`src/rtl/shift_cmd_frontend.sv`:
```
// Command front-end for a combinational rotate-type barrel shifter.
// Buffers incoming shift commands in a small FIFO. Presents the head command
// to the external shifter and captures the shifter result in an output register.
//
// Handshake rule (cmd_* and out_*): a transfer happens on a rising clk edge
// where valid && ready are both high. A source holds its payload stable while
// valid is high and ready is low. ready never depends on valid.
module shift_cmd_frontend #(
  parameter int WIDTH       = 8,
  parameter int DEPTH       = 4,
  parameter int CMD_SHAMT_W = 8,
  localparam int SHAMT_WIDTH = $clog2(WIDTH)
) (
  input  logic                   clk,
  input  logic                   rst,
  input  logic                   cmd_valid,
  output logic                   cmd_ready,
  input  logic [WIDTH-1:0]       cmd_data,
  input  logic [CMD_SHAMT_W-1:0] cmd_shamt,
  input  logic                   cmd_dir,
  output logic [WIDTH-1:0]       rot_a,
  output logic [SHAMT_WIDTH-1:0] rot_shamt,
  output logic                   rot_dir,
  input  logic [WIDTH-1:0]       rot_res,
  output logic                   out_valid,
  input  logic                   out_ready,
  output logic [WIDTH-1:0]       out_data,
  output logic [15:0]            ops_done
);

  localparam int PTR_W   = $clog2(DEPTH);
  localparam int ENTRY_W = WIDTH + SHAMT_WIDTH + 1;
  localparam logic [PTR_W:0] PTR_ONE = {{PTR_W{1'b0}}, 1'b1};

  // Entry layout: {operand, rotate amount, direction}
  logic [ENTRY_W-1:0] mem [DEPTH];
  logic [PTR_W:0]     wr_ptr;
  logic [PTR_W:0]     rd_ptr;
  logic [ENTRY_W-1:0] head;
  logic               empty;
  logic               full;
  logic               push;
  logic               pop;

  // The upper amount bits are dropped on purpose. Truncating the amount
  // gives a rotation modulo WIDTH.
  generate
    if (CMD_SHAMT_W > SHAMT_WIDTH) begin : g_shamt_hi
      logic unused_shamt_hi;
      assign unused_shamt_hi = ^cmd_shamt[CMD_SHAMT_W-1:SHAMT_WIDTH];
    end
  endgenerate

  // The extra wrap bit tells full apart from empty when the index bits match.
  assign empty = (wr_ptr == rd_ptr);
  assign full  = (wr_ptr[PTR_W] != rd_ptr[PTR_W]) &&
                 (wr_ptr[PTR_W-1:0] == rd_ptr[PTR_W-1:0]);

  // No full-bypass: a pop in the same cycle does not reopen a full FIFO.
  assign cmd_ready = !full && !rst;
  assign push      = cmd_valid && cmd_ready;
  assign pop       = !empty && (!out_valid || out_ready);

  assign head      = mem[rd_ptr[PTR_W-1:0]];
  assign rot_a     = empty ? '0 : head[ENTRY_W-1 -: WIDTH];
  assign rot_shamt = empty ? '0 : head[SHAMT_WIDTH:1];
  assign rot_dir   = empty ? 1'b0 : head[0];

  // Command storage: written on push only. The array contents need no reset.
  always_ff @(posedge clk) begin
    if (push) begin
      mem[wr_ptr[PTR_W-1:0]] <= {cmd_data, cmd_shamt[SHAMT_WIDTH-1:0], cmd_dir};
    end
  end

  // FIFO pointers: each pointer advances on its own handshake and wraps modulo 2*DEPTH.
  always_ff @(posedge clk) begin
    if (rst) begin
      wr_ptr <= '0;
      rd_ptr <= '0;
    end else begin
      if (push) wr_ptr <= wr_ptr + PTR_ONE;
      if (pop)  rd_ptr <= rd_ptr + PTR_ONE;
    end
  end

  // Output register captures the shifter result and keeps it until it is consumed.
  always_ff @(posedge clk) begin
    if (rst) begin
      out_valid <= 1'b0;
      out_data  <= '0;
    end else if (pop) begin
      out_valid <= 1'b1;
      out_data  <= rot_res;
    end else if (out_valid && out_ready) begin
      out_valid <= 1'b0;
    end
  end

  // Count of completed output handshakes. The counter wraps at 16 bits.
  always_ff @(posedge clk) begin
    if (rst) begin
      ops_done <= '0;
    end else if (out_valid && out_ready) begin
      ops_done <= ops_done + 16'd1;
    end
  end

endmodule

```
`config.mk`:
```
export PLATFORM = ihp-sg13g2
export DESIGN_NAME = shift_cmd_frontend
export DESIGN_NICKNAME = d
export VERILOG_FILES = /design/src/rtl/shift_cmd_frontend.sv
export SDC_FILE = /design/constraint.sdc
export NUM_CORES = 1
export LEC_CHECK = 0
export CAP_MARGIN = 20
export CORE_MARGIN = 24
export CORE_UTILIZATION = 57
export CTS_BUF_LIST = sg13g2_buf_8
export DETAILED_ROUTE_END_ITERATION = 12
export DONT_BUFFER_PORTS = 1
export PLACE_DENSITY = 0.79
export SLEW_MARGIN = 25
export SYNTH_ARGS = -nofsm -noshare
export SYNTH_HDL_FRONTEND = slang
export SYNTH_SLANG_ARGS = --single-unit
```
`constraint.sdc`:
```
create_clock -name clk -period 1.2 [get_ports clk]
set_input_delay 0.24 -clock clk [delete_from_list [all_inputs] [get_ports clk]]
set_output_delay 0.24 -clock clk [all_outputs]
set_load 0.01 [all_outputs]
```
`ihp-sg13g2_excerpts/config.mk`:
```
# Excerpt of ihp-sg13g2/config.mk
# The design's config.mk overrides what is set with ?=.
export DONT_USE_CELLS += \
sg13g2_lgcp_1 \
sg13g2_sighold \
sg13g2_slgcp_1 \
sg13g2_dfrbp_2
export IO_PLACER_V ?= Metal2
export IO_PLACER_H ?= Metal3
export CORE_MARGIN ?= 17.5
export PLACE_DENSITY ?= 0.65
export MIN_ROUTING_LAYER    ?= Metal2
export MAX_ROUTING_LAYER    ?= Metal5
```
`ihp-sg13g2_excerpts/tech.lef`:
```
# Excerpt of ihp-sg13g2/lef/sg13g2_tech.lef
LAYER Metal2
  TYPE ROUTING ;
  DIRECTION VERTICAL ;
  PITCH 0.48 ;
  WIDTH 0.20 ;
END Metal2
LAYER Metal3
  TYPE ROUTING ;
  DIRECTION HORIZONTAL ;
  PITCH 0.42 ;
  WIDTH 0.20 ;
END Metal3
LAYER Metal4
  TYPE ROUTING ;
  DIRECTION VERTICAL ;
  PITCH 0.48 ;
  WIDTH 0.20 ;
END Metal4
LAYER Metal5
  TYPE ROUTING ;
  DIRECTION HORIZONTAL ;
  PITCH 0.42 ;
  WIDTH 0.20 ;
END Metal5
# Excerpt of ihp-sg13g2/lef/sg13g2_stdcell.lef
SITE CoreSite
  CLASS CORE ;
  SIZE 0.48 BY 3.78 ;
END CoreSite
```
`ihp-sg13g2_excerpts/setRC.tcl`:
```
# Excerpt of ihp-sg13g2/setRC.tcl
# Resistance in kohm and capacitance in pF, per um of wire. Final timing uses extracted values instead.
set_layer_rc -layer Metal2 -resistance 2.53519E-03 -capacitance 1.69121E-04
set_layer_rc -layer Metal3 -resistance 1.54329E-03 -capacitance 1.82832E-04
set_layer_rc -layer Metal4 -resistance 6.31424E-04 -capacitance 1.66454E-04
set_layer_rc -layer Metal5 -resistance 6.84051E-04 -capacitance 8.57431E-05
set_wire_rc -signal -resistance 2.07259E-03 -capacitance 1.73072E-04
set_wire_rc -clock -resistance 2.48603E-03 -capacitance 1.44812E-04
```
`ihp-sg13g2_excerpts/cells.lib`:
```
/* Parts of the Liberty data used for synthesis and timing (excerpt, values as in the source).
   Cells: for some kinds of gate, the type with the most total area after synthesis of the first
   run. It also covers part of the worst setup path after synthesis of the first run. Delay tables
   are given for some arcs of that path, cut to the rows and columns near its slews and loads. Where
   several tables fit an arc's edges, the slowest sets its delay; tables that set no delay on this
   path are left out. Further tables are examples, with their first few index points only. Other
   cells, attributes and tables are omitted. */
/* ihp-sg13g2/lib/sg13g2_stdcell_typ_1p20V_25C.lib */
library (sg13g2_stdcell_typ_1p20V_25C) {
  delay_model : table_lookup;
  capacitive_load_unit (1,pf);
  leakage_power_unit : "1pW";
  time_unit : "1ns";
  voltage_unit : "1V";
  nom_temperature : 25;
  nom_voltage : 1.2;
  operating_conditions (sg13g2_stdcell_typ_1p20V_25C) {
    process : 1;
    temperature : 25;
    voltage : 1.2;
  }
  lu_table_template (TIMING_DELAY_7x7ds1) {
    variable_1 : input_net_transition;
    variable_2 : total_output_net_capacitance;
  }
  power_lut_template (passive_POWER_7x1ds1) {
    variable_1 : input_transition_time;
  }
  cell (sg13g2_and2_1) {
    area : 9.072;
    cell_leakage_power : 137.61;
    pin (X) {
      direction : "output";
      function : "(A*B)";
    }
    pin (A) {
      direction : "input";
      capacitance : 0.00254256;
    }
    pin (B) {
      direction : "input";
      capacitance : 0.00253612;
    }
  }
  cell (sg13g2_buf_4) {
    area : 14.5152;
    pin (X) {
      direction : "output";
      function : "A";
      timing () {
        related_pin : "A";
        timing_sense : positive_unate;
        timing_type : combinational;
        cell_fall (TIMING_DELAY_7x7ds1) {
          index_1 ("0.0186, 0.0966, 0.174");
          index_2 ("0.001, 0.0936");
          values ( \
            "0.0624446, 0.126646", \
            "0.0998451, 0.165055", \
            "0.124525, 0.191821" \
          );
        }
      }
    }
    pin (A) {
      direction : "input";
      capacitance : 0.00370215;
    }
  }
  cell (sg13g2_dfrbpq_1) {
    area : 48.9888;
    cell_leakage_power : 510.516;
    pin (Q) {
      direction : "output";
      function : "IQ";
    }
    pin (CLK) {
      direction : "input";
      capacitance : 0.00276968;
      internal_power () {
        rise_power (passive_POWER_7x1ds1) {
          index_1 ("0.0186, 0.0966, 0.174");
          values ( \
            "0.0110468, 0.0106605, 0.0106869" \
          );
        }
      }
    }
    pin (D) {
      direction : "input";
      capacitance : 0.00141962;
    }
    pin (RESET_B) {
      direction : "input";
      capacitance : 0.00508666;
    }
    ff (IQ,IQN) {
      clear : "RESET_B'";
      clocked_on : "CLK";
      next_state : "D";
    }
  }
  cell (sg13g2_mux2_1) {
    area : 18.144;
    cell_leakage_power : 246.339;
    pin (X) {
      direction : "output";
      function : "(!S*A0)+(S*A1)";
      timing () {
        related_pin : "S";
        timing_sense : negative_unate;
        timing_type : combinational;
        when : "(A0 * !A1)";
        cell_fall (TIMING_DELAY_7x7ds1) {
          index_1 ("0.0186, 0.0966");
          index_2 ("0.001, 0.0234");
          values ( \
            "0.138607, 0.204684", \
            "0.171992, 0.237997" \
          );
        }
      }
    }
    pin (A0) {
      direction : "input";
      capacitance : 0.00278055;
    }
    pin (A1) {
      direction : "input";
      capacitance : 0.00288461;
    }
    pin (S) {
      direction : "input";
      capacitance : 0.00505031;
    }
  }
  cell (sg13g2_nor2b_1) {
    area : 9.072;
    cell_leakage_power : 130.258;
    pin (Y) {
      direction : "output";
      function : "!(A+!B_N)";
    }
    pin (A) {
      direction : "input";
      capacitance : 0.00292348;
    }
    pin (B_N) {
      direction : "input";
      capacitance : 0.00226593;
    }
  }
  cell (sg13g2_nor4_2) {
    area : 21.7728;
    pin (Y) {
      direction : "output";
      function : "!(A+B+C+D)";
      timing () {
        related_pin : "C";
        timing_sense : negative_unate;
        timing_type : combinational;
        cell_rise (TIMING_DELAY_7x7ds1) {
          index_1 ("0.0186, 0.0966");
          index_2 ("0.001, 0.0468");
          values ( \
            "0.0914896, 0.366506", \
            "0.115165, 0.392629" \
          );
        }
      }
    }
    pin (A) {
      direction : "input";
      capacitance : 0.00575888;
    }
    pin (B) {
      direction : "input";
      capacitance : 0.00571716;
    }
    pin (C) {
      direction : "input";
      capacitance : 0.00567206;
    }
    pin (D) {
      direction : "input";
      capacitance : 0.00553397;
    }
  }
  cell (sg13g2_xnor2_1) {
    area : 14.5152;
    pin (Y) {
      direction : "output";
      function : "!(A^B)";
      timing () {
        related_pin : "B";
        timing_sense : positive_unate;
        timing_type : combinational;
        when : "A";
        cell_fall (TIMING_DELAY_7x7ds1) {
          index_1 ("0.0966, 0.174");
          index_2 ("0.001, 0.0234, 0.039");
          values ( \
            "0.103958, 0.197621, 0.261463", \
            "0.124748, 0.219568, 0.283388" \
          );
        }
      }
    }
    pin (A) {
      direction : "input";
      capacitance : 0.00562179;
    }
    pin (B) {
      direction : "input";
      capacitance : 0.00508831;
    }
  }
}
```
# Use of the excerpt's cells after synthesis of the first run
synth_cells_by_type:
  columns: ["cell", "count", "area_um2"]
  rows:
  - ["dfrbpq_1", 81, 3968.1]
  - ["mux2_1", 63, 1143.1]
  - ["nor2b_1", 22, 199.6]
  - ["and2_1", 15, 136.1]
  - ["xnor2_1", 8, 116.1]
  - ["nor4_2", 3, 65.3]
  - ["buf_4", 2, 29.0]
  - ["other types (21)", 107, 1366.2]
  - ["total", 301, 7023.5]

# Worst setup path after synthesis of the first run, arc by arc
# OpenSTA, ideal clock, no wires.
synth_launch:
  path_type: "register to register"
  launch_clock_arrival_ns: 0.0000
synth_arcs:
  columns: ["cell", "arc", "edge_in_out", "input_transition_ns", "fanout", "load_pF", "arc_delay_ns", "out_arrival_ns"]
  rows:
  - ["dfrbpq_1", "CLK->Q", "rise->fall", 0.0000, 8, 0.0306, 0.2162, 0.2162]
  - ["xnor2_1", "B->Y", "fall->fall", 0.1002, 2, 0.0053, 0.1231, 0.3393]
  - ["and3_1", "C->X", "fall->fall", 0.0561, 1, 0.0036, 0.0943, 0.4336]
  - ["buf_4", "A->X", "fall->fall", 0.0248, 9, 0.0361, 0.0898, 0.5234]
  - ["nor4_2", "C->Y", "fall->rise", 0.0421, 4, 0.0240, 0.2371, 0.7605]
  - ["buf_8", "A->X", "rise->rise", 0.2611, 10, 0.0481, 0.1581, 0.9186]
  - ["mux2_1", "S->X", "rise->fall", 0.0472, 1, 0.0014, 0.1521, 1.0706]
synth_path_end:
  arrival_ns: 1.0706
  required_ns: 1.0784
  path_slack_ns: 0.0077

==> results of run 1 <==
registers in the layout, indices dropped and copies added, names as in the netlist, named ones only:
register	count
out_data	8
out_valid	1
ops_done	16
wr_ptr	3
rd_ptr	3
mem	48
through the flow:
step	power [mW]	util	setup TNS [ns]	hold slack (ns)
after floorplan	5.875	-	0	0.2985
after global placement	6.203	0.6617	0	0.3081
after detailed placement	6.262	0.6617	0	0.3109
after CTS	8.205	0.7123	-0.3169	0.05822
after global routing	8.502	0.7180	-1.344	0.04942
final	8.142	0.7180	-0.07724	0.06512
path summary, 6_finish.rpt:
| kind | start | to | slack [ns] | cells past startpoint |
|---|---|---|---|---|
| worst max-delay path | wr_ptr[2] | rot_a[1] | -0.01 | 5 |
| worst min-delay path | rst | ops_done[10] | 0.07 | 1 |
| worst max register to register | wr_ptr[2] | mem[1][3] | 0.04 | 6 |
| worst min register to register | mem[2][5] | mem[2][5] | 0.32 | 1 |
power by group through the flow:
stage	clock, mW	sequential [mW]	combinational [mW]
floorplan	0	4.66	1.21
global placement	0	4.74	1.47
detailed placement	0	4.76	1.50
CTS	1.83	4.73	1.64
global route	1.95	4.77	1.78
finish	1.79	4.72	1.63
kinds of logic (layout without fill, tap and decap cells):
group,Yosys count,count (layout),share of synthesized area
other cells,1,81,0.001033
xor+xnor,14,14,0.02893
mux,75,75,0.2278
buf+inv,21,83,0.03022
compound gates,10,10,0.01343
simple gates,99,99,0.1336
flops,81,81,0.5650
layout make-up:
cell class | instances | area [sq um] | share of cell area
flip-flops and latches | 81 | 3979 | 0.4722
multi-input cells | 198 | 2865 | 0.3400
tie cells | 81 | 587.9 | 0.06977
repair buffers | 47 | 489.9 | 0.05814
clock buffers | 17 | 401.0 | 0.04759
clock inverters | 15 | 81.65 | 0.009690
inverters | 4 | 21.77 | 0.002584
Yosys cell counts, types with 6 or more instances:
| library cell | number | area, sq um |
|---|---|---|
| sg13g2_nor2_1 | 20 | 145.2 |
| sg13g2_xor2_1 | 6 | 87.09 |
| sg13g2_mux2_1 | 63 | 1143 |
| sg13g2_mux4_1 | 12 | 457.2 |
| sg13g2_dfrbpq_1 | 81 | 3968 |
| sg13g2_nand2_1 | 9 | 65.32 |
| sg13g2_nand4_1 | 7 | 76.20 |
| sg13g2_buf_1 | 10 | 72.58 |
| sg13g2_and2_1 | 15 | 136.1 |
| sg13g2_nor2b_1 | 22 | 199.6 |
| sg13g2_xnor2_1 | 8 | 116.1 |
repair_timing:
action / 4_1_cts / 5_1_grt
pin swaps: 1 / 4
endpoints found under the setup margin: 16 / 30
hold endpoints to repair: 0 / 0
setup buffers: 4 / 4
resized for setup: 22 / 14
metal layers:
layer	part of all wire	wire, um	track usage	up-vias
Metal1	-	-	-	1328
Metal2	0.56	6352	0.1597	1021
Metal3	0.43	4885	0.09940	10
Metal4	0.0059	67	0	0
Metal5	0	0	0	-
==> results.cfg, run 1 <==
[power]
p_seq_frac = 0.580
leakage_nw = 265.3
internal_power_mw = 6.597
comb_power_share = 0.200
switchingPower_mw = 1.545
swShare = 0.1897
clock_power_share = 0.220
pwr_density_cell_mw_per_mm2 = 966.2
ir_drop_uv = 8271

[layout]
post_route_cell_area_sq_mm = 0.008426
final_cell_mix = sg13g2_tiehi (81), sg13g2_dfrbpq_1 (75), sg13g2_mux2_1 (63), sg13g2_buf_1 (31), sg13g2_buf_8 (23)
finalNetCount = 459
post_route_cells_drive_above_1_share = 0.1309
number_of_filler_cells_placed_in_the_layout = 486
area_growth_pct = 19.97
n_antenna_cell = 0
fin_cells = 443
layout_commonest_cell = sg13g2_tiehi

[outcome]
violations = max-fanout violations, negative setup slack
status = finished with violations

[timing]
postLayoutSetupSlackWorst_ns = -0.01259
rsz0062_at_grt = yes
fin_skew_ns = 0.003397
slew_headroom = 0.8851
setup_viol = 11
fmaxAchievable_ghz = 0.8247
worst_slew_pin_slew_ns = 0.2880
period_utilization = 1.010
timing.final.max_slew_violations = 0
hold_viol = 0
final_period_minus_worst_setup_slack_ns = 1.213
drv_fanout = 1

[critical_path]
cp.arrival_ns = 0.97
path_delay_family = simple AND/OR/NAND/NOR gates
worst_path_largest_cell_delay_ns = 0.19
cp.buffers_inverters = 2
crit_type = flip-flop to primary output
crit_required_ns = 0.96
crit_path_max_fanout = 4
critPathLaunchType = flip-flop
worst_setup_path_end_kind = primary output
critical_path.slowest_cell = sg13g2_dfrbpq_2
path_cells = xor2_1, nand3b_1, buf_4, buf_2, and2_2

[cts]
clk_pin_slew_worst_paths_ns = 0.03
clkSinkCount = 81
clockRootBuffer = sg13g2_buf_8
cts_tree = done
holdBufCountCts = 0
cts_inserted_buffers = 17
htree_levels = 4
max-clock-path-buffers = 2
worstSkewPairLatency_ns = 0.23

[drt]
drt-vias-per-instance = 5.325
detail_route.iter0.violations = 110
drcViolationCount = 0
final_antenna_net_count = 0
route.vias.total = 2359
drt_first_pass_iters = 4
avgRoutedWirePerCell_um = 25.52
wl_mm = 11.30

[place]
placedInstanceArea_sq_mm = 0.007766
dp.cells = 403
detailedPlacementHpwl_mm = 8.664
port_buffers = 0
gp_congestion = 0.5027
pre_cts_slack_ns = 0.008111

[global_route]
grt_start_max_net_pins = 49
first_global_vias = 2647
grt_use_total = 0.06311
grt_first_pass_wirelength_mm = 17.76
grt_antenna_before_repair = 0
overflow = 0

[floorplan]
die-area_sq_mm = 0.02528
top_level_i_o_count = 67
fp.coreArea_sq_mm = 0.01174
placementRows = 28
die-width_um = 159.0
floorplan.initialDensity = 0.5985
nWellTaps = 0
die_h_um = 159.0

[yosys]
synthDistinctLibCells = 28
synthesis.area_per_instance_sq_um = 23.33
yosysSeqAreaShare = 0.5650
ys_ff_latch = 81
synth.yosys.warnings = 1
post_synth_design_cell_area_sq_mm = 0.007024
synthCells = 301
synthFlopType = sg13g2_dfrbpq_1

[flow_run]
max-cap-violations = 0

[hold_path]
hold_class = primary input to flip-flop
No activity file was read; power rests on OpenSTA's default activity.
==> inputs of run 2 (changes only) <==
Settings changed: CORE_MARGIN 24 to 25, PLACE_DENSITY 0.79 to not set, PLACE_DENSITY_LB_ADDON set to 0.15.
==> run 2 against run 1 <==
  * The run still ends with max-fanout violations, negative setup slack unresolved
  * Final cell count rose by 0.23%
  * Sequential power barely moved
  * Non-clock buffer count rose by 1
  * Design area rose by 0.39%
  * Sequential share of layout area fell by 0.18 points
  * Routed wire length fell by 0.63%
  * Flip-flop and latch count did not move
  * Clock power barely moved
  * First-iteration DRC count rose by 29%
  * Worst hold slack improved by 0.0026 ns
  * Core utilization rose by 0.59 points
  * Critical path type unchanged
  * Critical endpoint is now rot_dir
  * Largest cell class unchanged
==> results.cfg, run 2 (same netlist as run 1, synthesis figures left out) <==
[global_route]
first_global_vias = 2585
overflow = 0
grt_start_max_net_pins = 49
grt_use_total = 0.06184
grt_antenna_before_repair = 0
grt_first_pass_wirelength_mm = 17.77

[layout]
n_antenna_cell = 0
finish.utilization = 0.7239
layout_commonest_cell = sg13g2_tiehi
post_route_cells_drive_above_1_share = 0.1351
largest_register_ffs = 48
area_growth_pct = 20.43
final_cell_mix = sg13g2_tiehi (81), sg13g2_dfrbpq_1 (75), sg13g2_mux2_1 (63), sg13g2_buf_1 (28), sg13g2_buf_8 (25)
finalNetCount = 460

[timing]
fmaxAchievable_ghz = 0.8172
drv_fanout = 1
rsz0062_at_grt = yes
final_period_minus_worst_setup_slack_ns = 1.224
slew_headroom = 0.8838
fin_skew_ns = 0.002809
timing.final.max_slew_violations = 0
period_utilization = 1.020
postLayoutSetupSlackWorst_ns = -0.02363
setup_viol = 13
hold_viol = 0
worst_slew_pin_slew_ns = 0.2914

[hold_path]
hold_class = primary input to flip-flop

[critical_path]
crit_required_ns = 0.96
cp.arrival_ns = 0.98
worst_setup_path_end_kind = primary output
critPathLaunchType = flip-flop
crit_path_max_fanout = 3
crit_type = flip-flop to primary output

[floorplan]
die_h_um = 161.0
fp.coreArea_sq_mm = 0.01168
nWellTaps = 0
placementRows = 28
die-width_um = 161.0
floorplan.initialDensity = 0.6011
top_level_i_o_count = 67
die-area_sq_mm = 0.02592

[power]
leakage_nw = 256.4
ir_drop_uv = 17770
pwr_density_cell_mw_per_mm2 = 970.0

[outcome]
status = finished with violations
violations = max-fanout violations, negative setup slack

[cts]
worstSkewPairLatency_ns = 0.22
clkSinkCount = 81
clockRootBuffer = sg13g2_buf_8
clk_pin_slew_worst_paths_ns = 0.03
cts_tree = done
cts_inserted_buffers = 17
htree_levels = 4
max-clock-path-buffers = 2

[place]
port_buffers = 0
pre_cts_slack_ns = -0.001838
detailedPlacementHpwl_mm = 8.498
gp_congestion = 0.4878

[drt]
wl_metal3_mm = 4.834
final_antenna_net_count = 0
detail_route.iter0.violations = 142
wl_metal2_mm = 6.221
drt-vias-per-instance = 5.383
avgRoutedWirePerCell_um = 25.30
metal4_wirelength_um = 177
route.vias.total = 2390
drcViolationCount = 0
wl_mm = 11.23
drt_first_pass_iters = 4

[flow_run]
max-cap-violations = 0
-- run 2: cell count changes in the layout (fill, tap and decap cells not counted), sizes merged --
| cell | delta |
|---|---|
| buf | +1 |
-- run 2: critical path, cell delays in order (launching register included) --
cell and delay [ns]:
sg13g2_dfrbpq_2 0.20, sg13g2_xor2_1 0.13, sg13g2_nand3b_1 0.11, sg13g2_buf_4 0.12, sg13g2_buf_2 0.08, sg13g2_and2_2 0.11
-- run 2: routing by layer --
layer	up-vias	GRT usage	part of all wire
Metal3	25	0.09480	0.43
Metal1	1331	-	-
Metal2	1034	0.1589	0.55
Metal4	0	0.001041	0.016
Metal5	-	0	0
-- run 2: final timing paths --
kind | startpoint | endpoint | slack (ns) | depth (start not counted)
setup reg to reg | rd_ptr[0] | mem[2][8] | 0.03 | 7
setup / recovery | rd_ptr[2] | rot_dir | -0.02 | 5
hold reg to reg | mem[3][8] | mem[3][8] | 0.31 | 1
hold / removal | rst | ops_done[10] | 0.07 | 1
-- run 2: repair_timing --
item,CTS,global route
setup endpoints to repair,16,43
pin swaps,7,7
gates resized for setup,24,16
setup buffers,9,3
hold buffers,0,0
-- run 2: area by class of cell --
type                            instances  area (sq um)
Timing Repair Buffer                   48         528.0
Inverter                                4         21.77
Tie cell                               81         587.9
Multi-Input combinational cell        198          2859
Clock buffer                           17         401.0
Sequential cell                        81          3979
Fill cell                             506          3226
Clock inverter                         15         81.65
-- run 2: per-stage QoR --
stage / instance area [sq um] / hold slack (ns) / instances / power [mW] / setup TNS (ns)
3_3_place_gp: 7771 / 0.3080 / 403 / 6.200 / 0
6_report: 8459 / 0.06771 / 444 / 8.205 / -0.1975
2_1_floorplan: 7604 / 0.2985 / 381 / 5.875 / 0
3_5_place_dp: 7771 / 0.3097 / 403 / 6.243 / -0.001838
5_1_grt: 8459 / 0.05537 / 444 / 8.574 / -1.510
4_1_cts: 8386 / 0.07003 / 444 / 8.217 / -0.2155
-- run 2: power by group --
| group | switching (mW) | internal, mW |
|---|---|---|
| sequential | 0.262 | 4.47 |
| clock | 0.712 | 1.07 |
| combinational | 0.584 | 1.11 |
| total | 1.56 | 6.65 |
==> inputs of run 3 (changes only) <==
Settings changed: ABC_AREA set to 1, CORE_UTILIZATION 57 to 65.
Clock period 1.2 ns to 1.6 ns, I/O delays scaled along.
==> run 3 against run 2 <==
  * The run ends with max-fanout violations unresolved
  * Die area down 11%
  * Clock skew is essentially flat
  * Flip-flop and latch count unchanged
  * Non-clock buffer count fell by 11
  * First-iteration DRC count grew 27%
  * Global-route usage up 0.93 points
  * Sequential share of layout area rose by 2.5 points
  * Critical path depth rose by 1
  * Routed wire length up 5.3%
==> results.cfg, run 3 <==
[yosys]
synth_top_area_share = 0.5839
synthCells = 435
post_synth_design_cell_area_sq_mm = 0.006797
synth_xor_area_frac = 0.006407
yosysMostFrequentCell = sg13g2_dfrbpq_1
yosysSeqAreaShare = 0.5839
synth_comb_area_leader = simple AND/OR/NAND/NOR gates
synth.area.top_cells = sg13g2_dfrbpq_1 (58%), sg13g2_o21ai_1 (9.6%), sg13g2_nand2_1 (7.8%), sg13g2_inv_1 (4.9%), sg13g2_nor2_1 (4.0%)
synthesis.area_per_instance_sq_um = 15.62
synthMuxAreaShare = 0
synth.cells.most_frequent = sg13g2_dfrbpq_1 (81), sg13g2_nand2_1 (73), sg13g2_o21ai_1 (72)
synth-compound-area-share = 0.1460
ys_ff_latch = 81
synthFlopType = sg13g2_dfrbpq_1
synthDistinctLibCells = 23
yosys.area_share.simple = 0.1885
synth_largest_area_cell = sg13g2_dfrbpq_1
synth.yosys.warnings = 1

[drt]
final_antenna_net_count = 0
drt_first_pass_iters = 4
wl_mm = 11.83
avgRoutedWirePerCell_um = 21.05
detail_route.iter0.violations = 181
route.vias.total = 2999
drcViolationCount = 0
drt-vias-per-instance = 5.336

[global_route]
grt_antenna_before_repair = 0
grt_first_pass_wirelength_mm = 18.89
first_global_vias = 2950
grt_use_total = 0.07118
grt_start_max_net_pins = 20
overflow = 0

[power]
pwr_density_cell_mw_per_mm2 = 711.6
leakage_nw = 166.1
ir_drop_uv = 7238

[layout]
largest_register_ffs = 48
final_cell_mix = sg13g2_dfrbpq_1 (81), sg13g2_tiehi (81), sg13g2_inv_1 (75), sg13g2_nand2_1 (73), sg13g2_o21ai_1 (72)
finalNetCount = 578
area_growth_pct = 17.78
fin_cells = 562
post_route_cell_area_sq_mm = 0.008005
number_of_filler_cells_placed_in_the_layout = 424
post_route_cells_drive_above_1_share = 0.06406
n_antenna_cell = 0

[outcome]
status = finished with violations
violations = max-fanout violations

[timing]
fin_hold_ws_ns = 0.1556
final_period_minus_worst_setup_slack_ns = 1.468
period_utilization = 0.9175
drv_fanout = 1
slew_headroom = 0.8937
setup_viol = 0
hold_viol = 0
worst_slew_pin_slew_ns = 0.2666
timing.final.max_slew_violations = 0
fmaxAchievable_ghz = 0.6812
fin_skew_ns = 0.002375

[place]
gp_congestion = 0.4873
placedInstanceArea_sq_mm = 0.007481
dp.cells = 526
detailedPlacementHpwl_mm = 9.239
port_buffers = 0

[cts]
clkSinkCount = 81
worstSkewPairLatency_ns = 0.22
cts_inserted_buffers = 17
holdBufCountCts = 0
htree_levels = 4
cts_tree = done
max-clock-path-buffers = 2
clockRootBuffer = sg13g2_buf_8
clk_pin_slew_worst_paths_ns = 0.03

[floorplan]
die-area_sq_mm = 0.02318
die_h_um = 152.3
placementRows = 26
floorplan.initialDensity = 0.6796
fp.coreArea_sq_mm = 0.01000
nWellTaps = 0
top_level_i_o_count = 67
die-width_um = 152.3

[flow_run]
max-cap-violations = 0

[critical_path]
crit_path_max_fanout = 7
crit_type = flip-flop to primary output
crit_required_ns = 1.28
critPathLaunchType = flip-flop
worst_setup_path_end_kind = primary output
critical_path.reg2reg.startpoint = ops_done[0]
cp.arrival_ns = 1.15

[hold_path]
timing.hold.worst.start = rst
hold_class = primary input to flip-flop
## run 3: report_power, final
part | switching (mW) | total, mW | internal, mW
sequential | 0.183 | 3.39 | 3.20
clock | 0.529 | 1.33 | 0.801
combinational | 0.626 | 0.979 | 0.353
total | 1.34 | 5.70 | 4.36
## run 3: worst max-delay path, stage by stage (launching register included)
cell	delay, ns
sg13g2_dfrbpq_1	0.26
sg13g2_inv_2	0.10
sg13g2_buf_1	0.14
sg13g2_buf_1	0.11
sg13g2_o21ai_1	0.12
sg13g2_a22oi_1	0.09
sg13g2_nor2_2	0.10
## run 3: stage by stage
step | power (mW) | setup slack, ns | setup TNS [ns] | utilization
after CTS | 5.727 | 0.01040 | 0 | 0.7963
after detailed placement | 4.381 | 0.09649 | 0 | 0.7480
after global placement | 4.326 | 0.1505 | 0 | 0.7480
after global routing | 5.987 | -0.002698 | -0.002698 | 0.8004
after floorplan | 4.080 | 0.2435 | 0 | -
final | 5.697 | 0.1320 | 0 | 0.8004
## run 3: kinds of logic (layout without fill, tap and decap cells)
family	after synthesis	count (layout)
other cells	1	81
simple gates	159	159
buf+inv	84	131
compound gates	107	107
xor+xnor	3	3
flops	81	81
## run 3: area by class of cell
class	count	area (sq um)	share of cell area
sequential	81	3968	0.4957
multi-input combinational	269	2324	0.2903
tie	81	587.9	0.07344
clock buffer	17	401.0	0.05009
inverter	62	341.1	0.04261
timing repair buffer	37	301.2	0.03762
clock inverter	15	81.65	0.01020
## run 3: path summary, 6_finish.rpt
check             slack (ns)  cells past startpoint            to
hold / removal          0.16                      1  ops_done[13]
setup reg to reg        0.14                     10  ops_done[15]
hold reg to reg         0.29                      2     mem[0][3]
setup / recovery        0.13                      6      rot_a[2]
## run 3: per-layer routing
metal   global-route usage  vias up  wire (um)
Metal1                   -     1619          -
Metal2              0.1943     1328       7010
Metal3              0.1004       52       4477
Metal4            0.001158        0        341
Metal5                   0        -          0
## run 3: timing repair
action	4_1_cts	5_1_grt
setup buffers	0	4
resized for setup	0	4
endpoints found under the setup margin	0	7
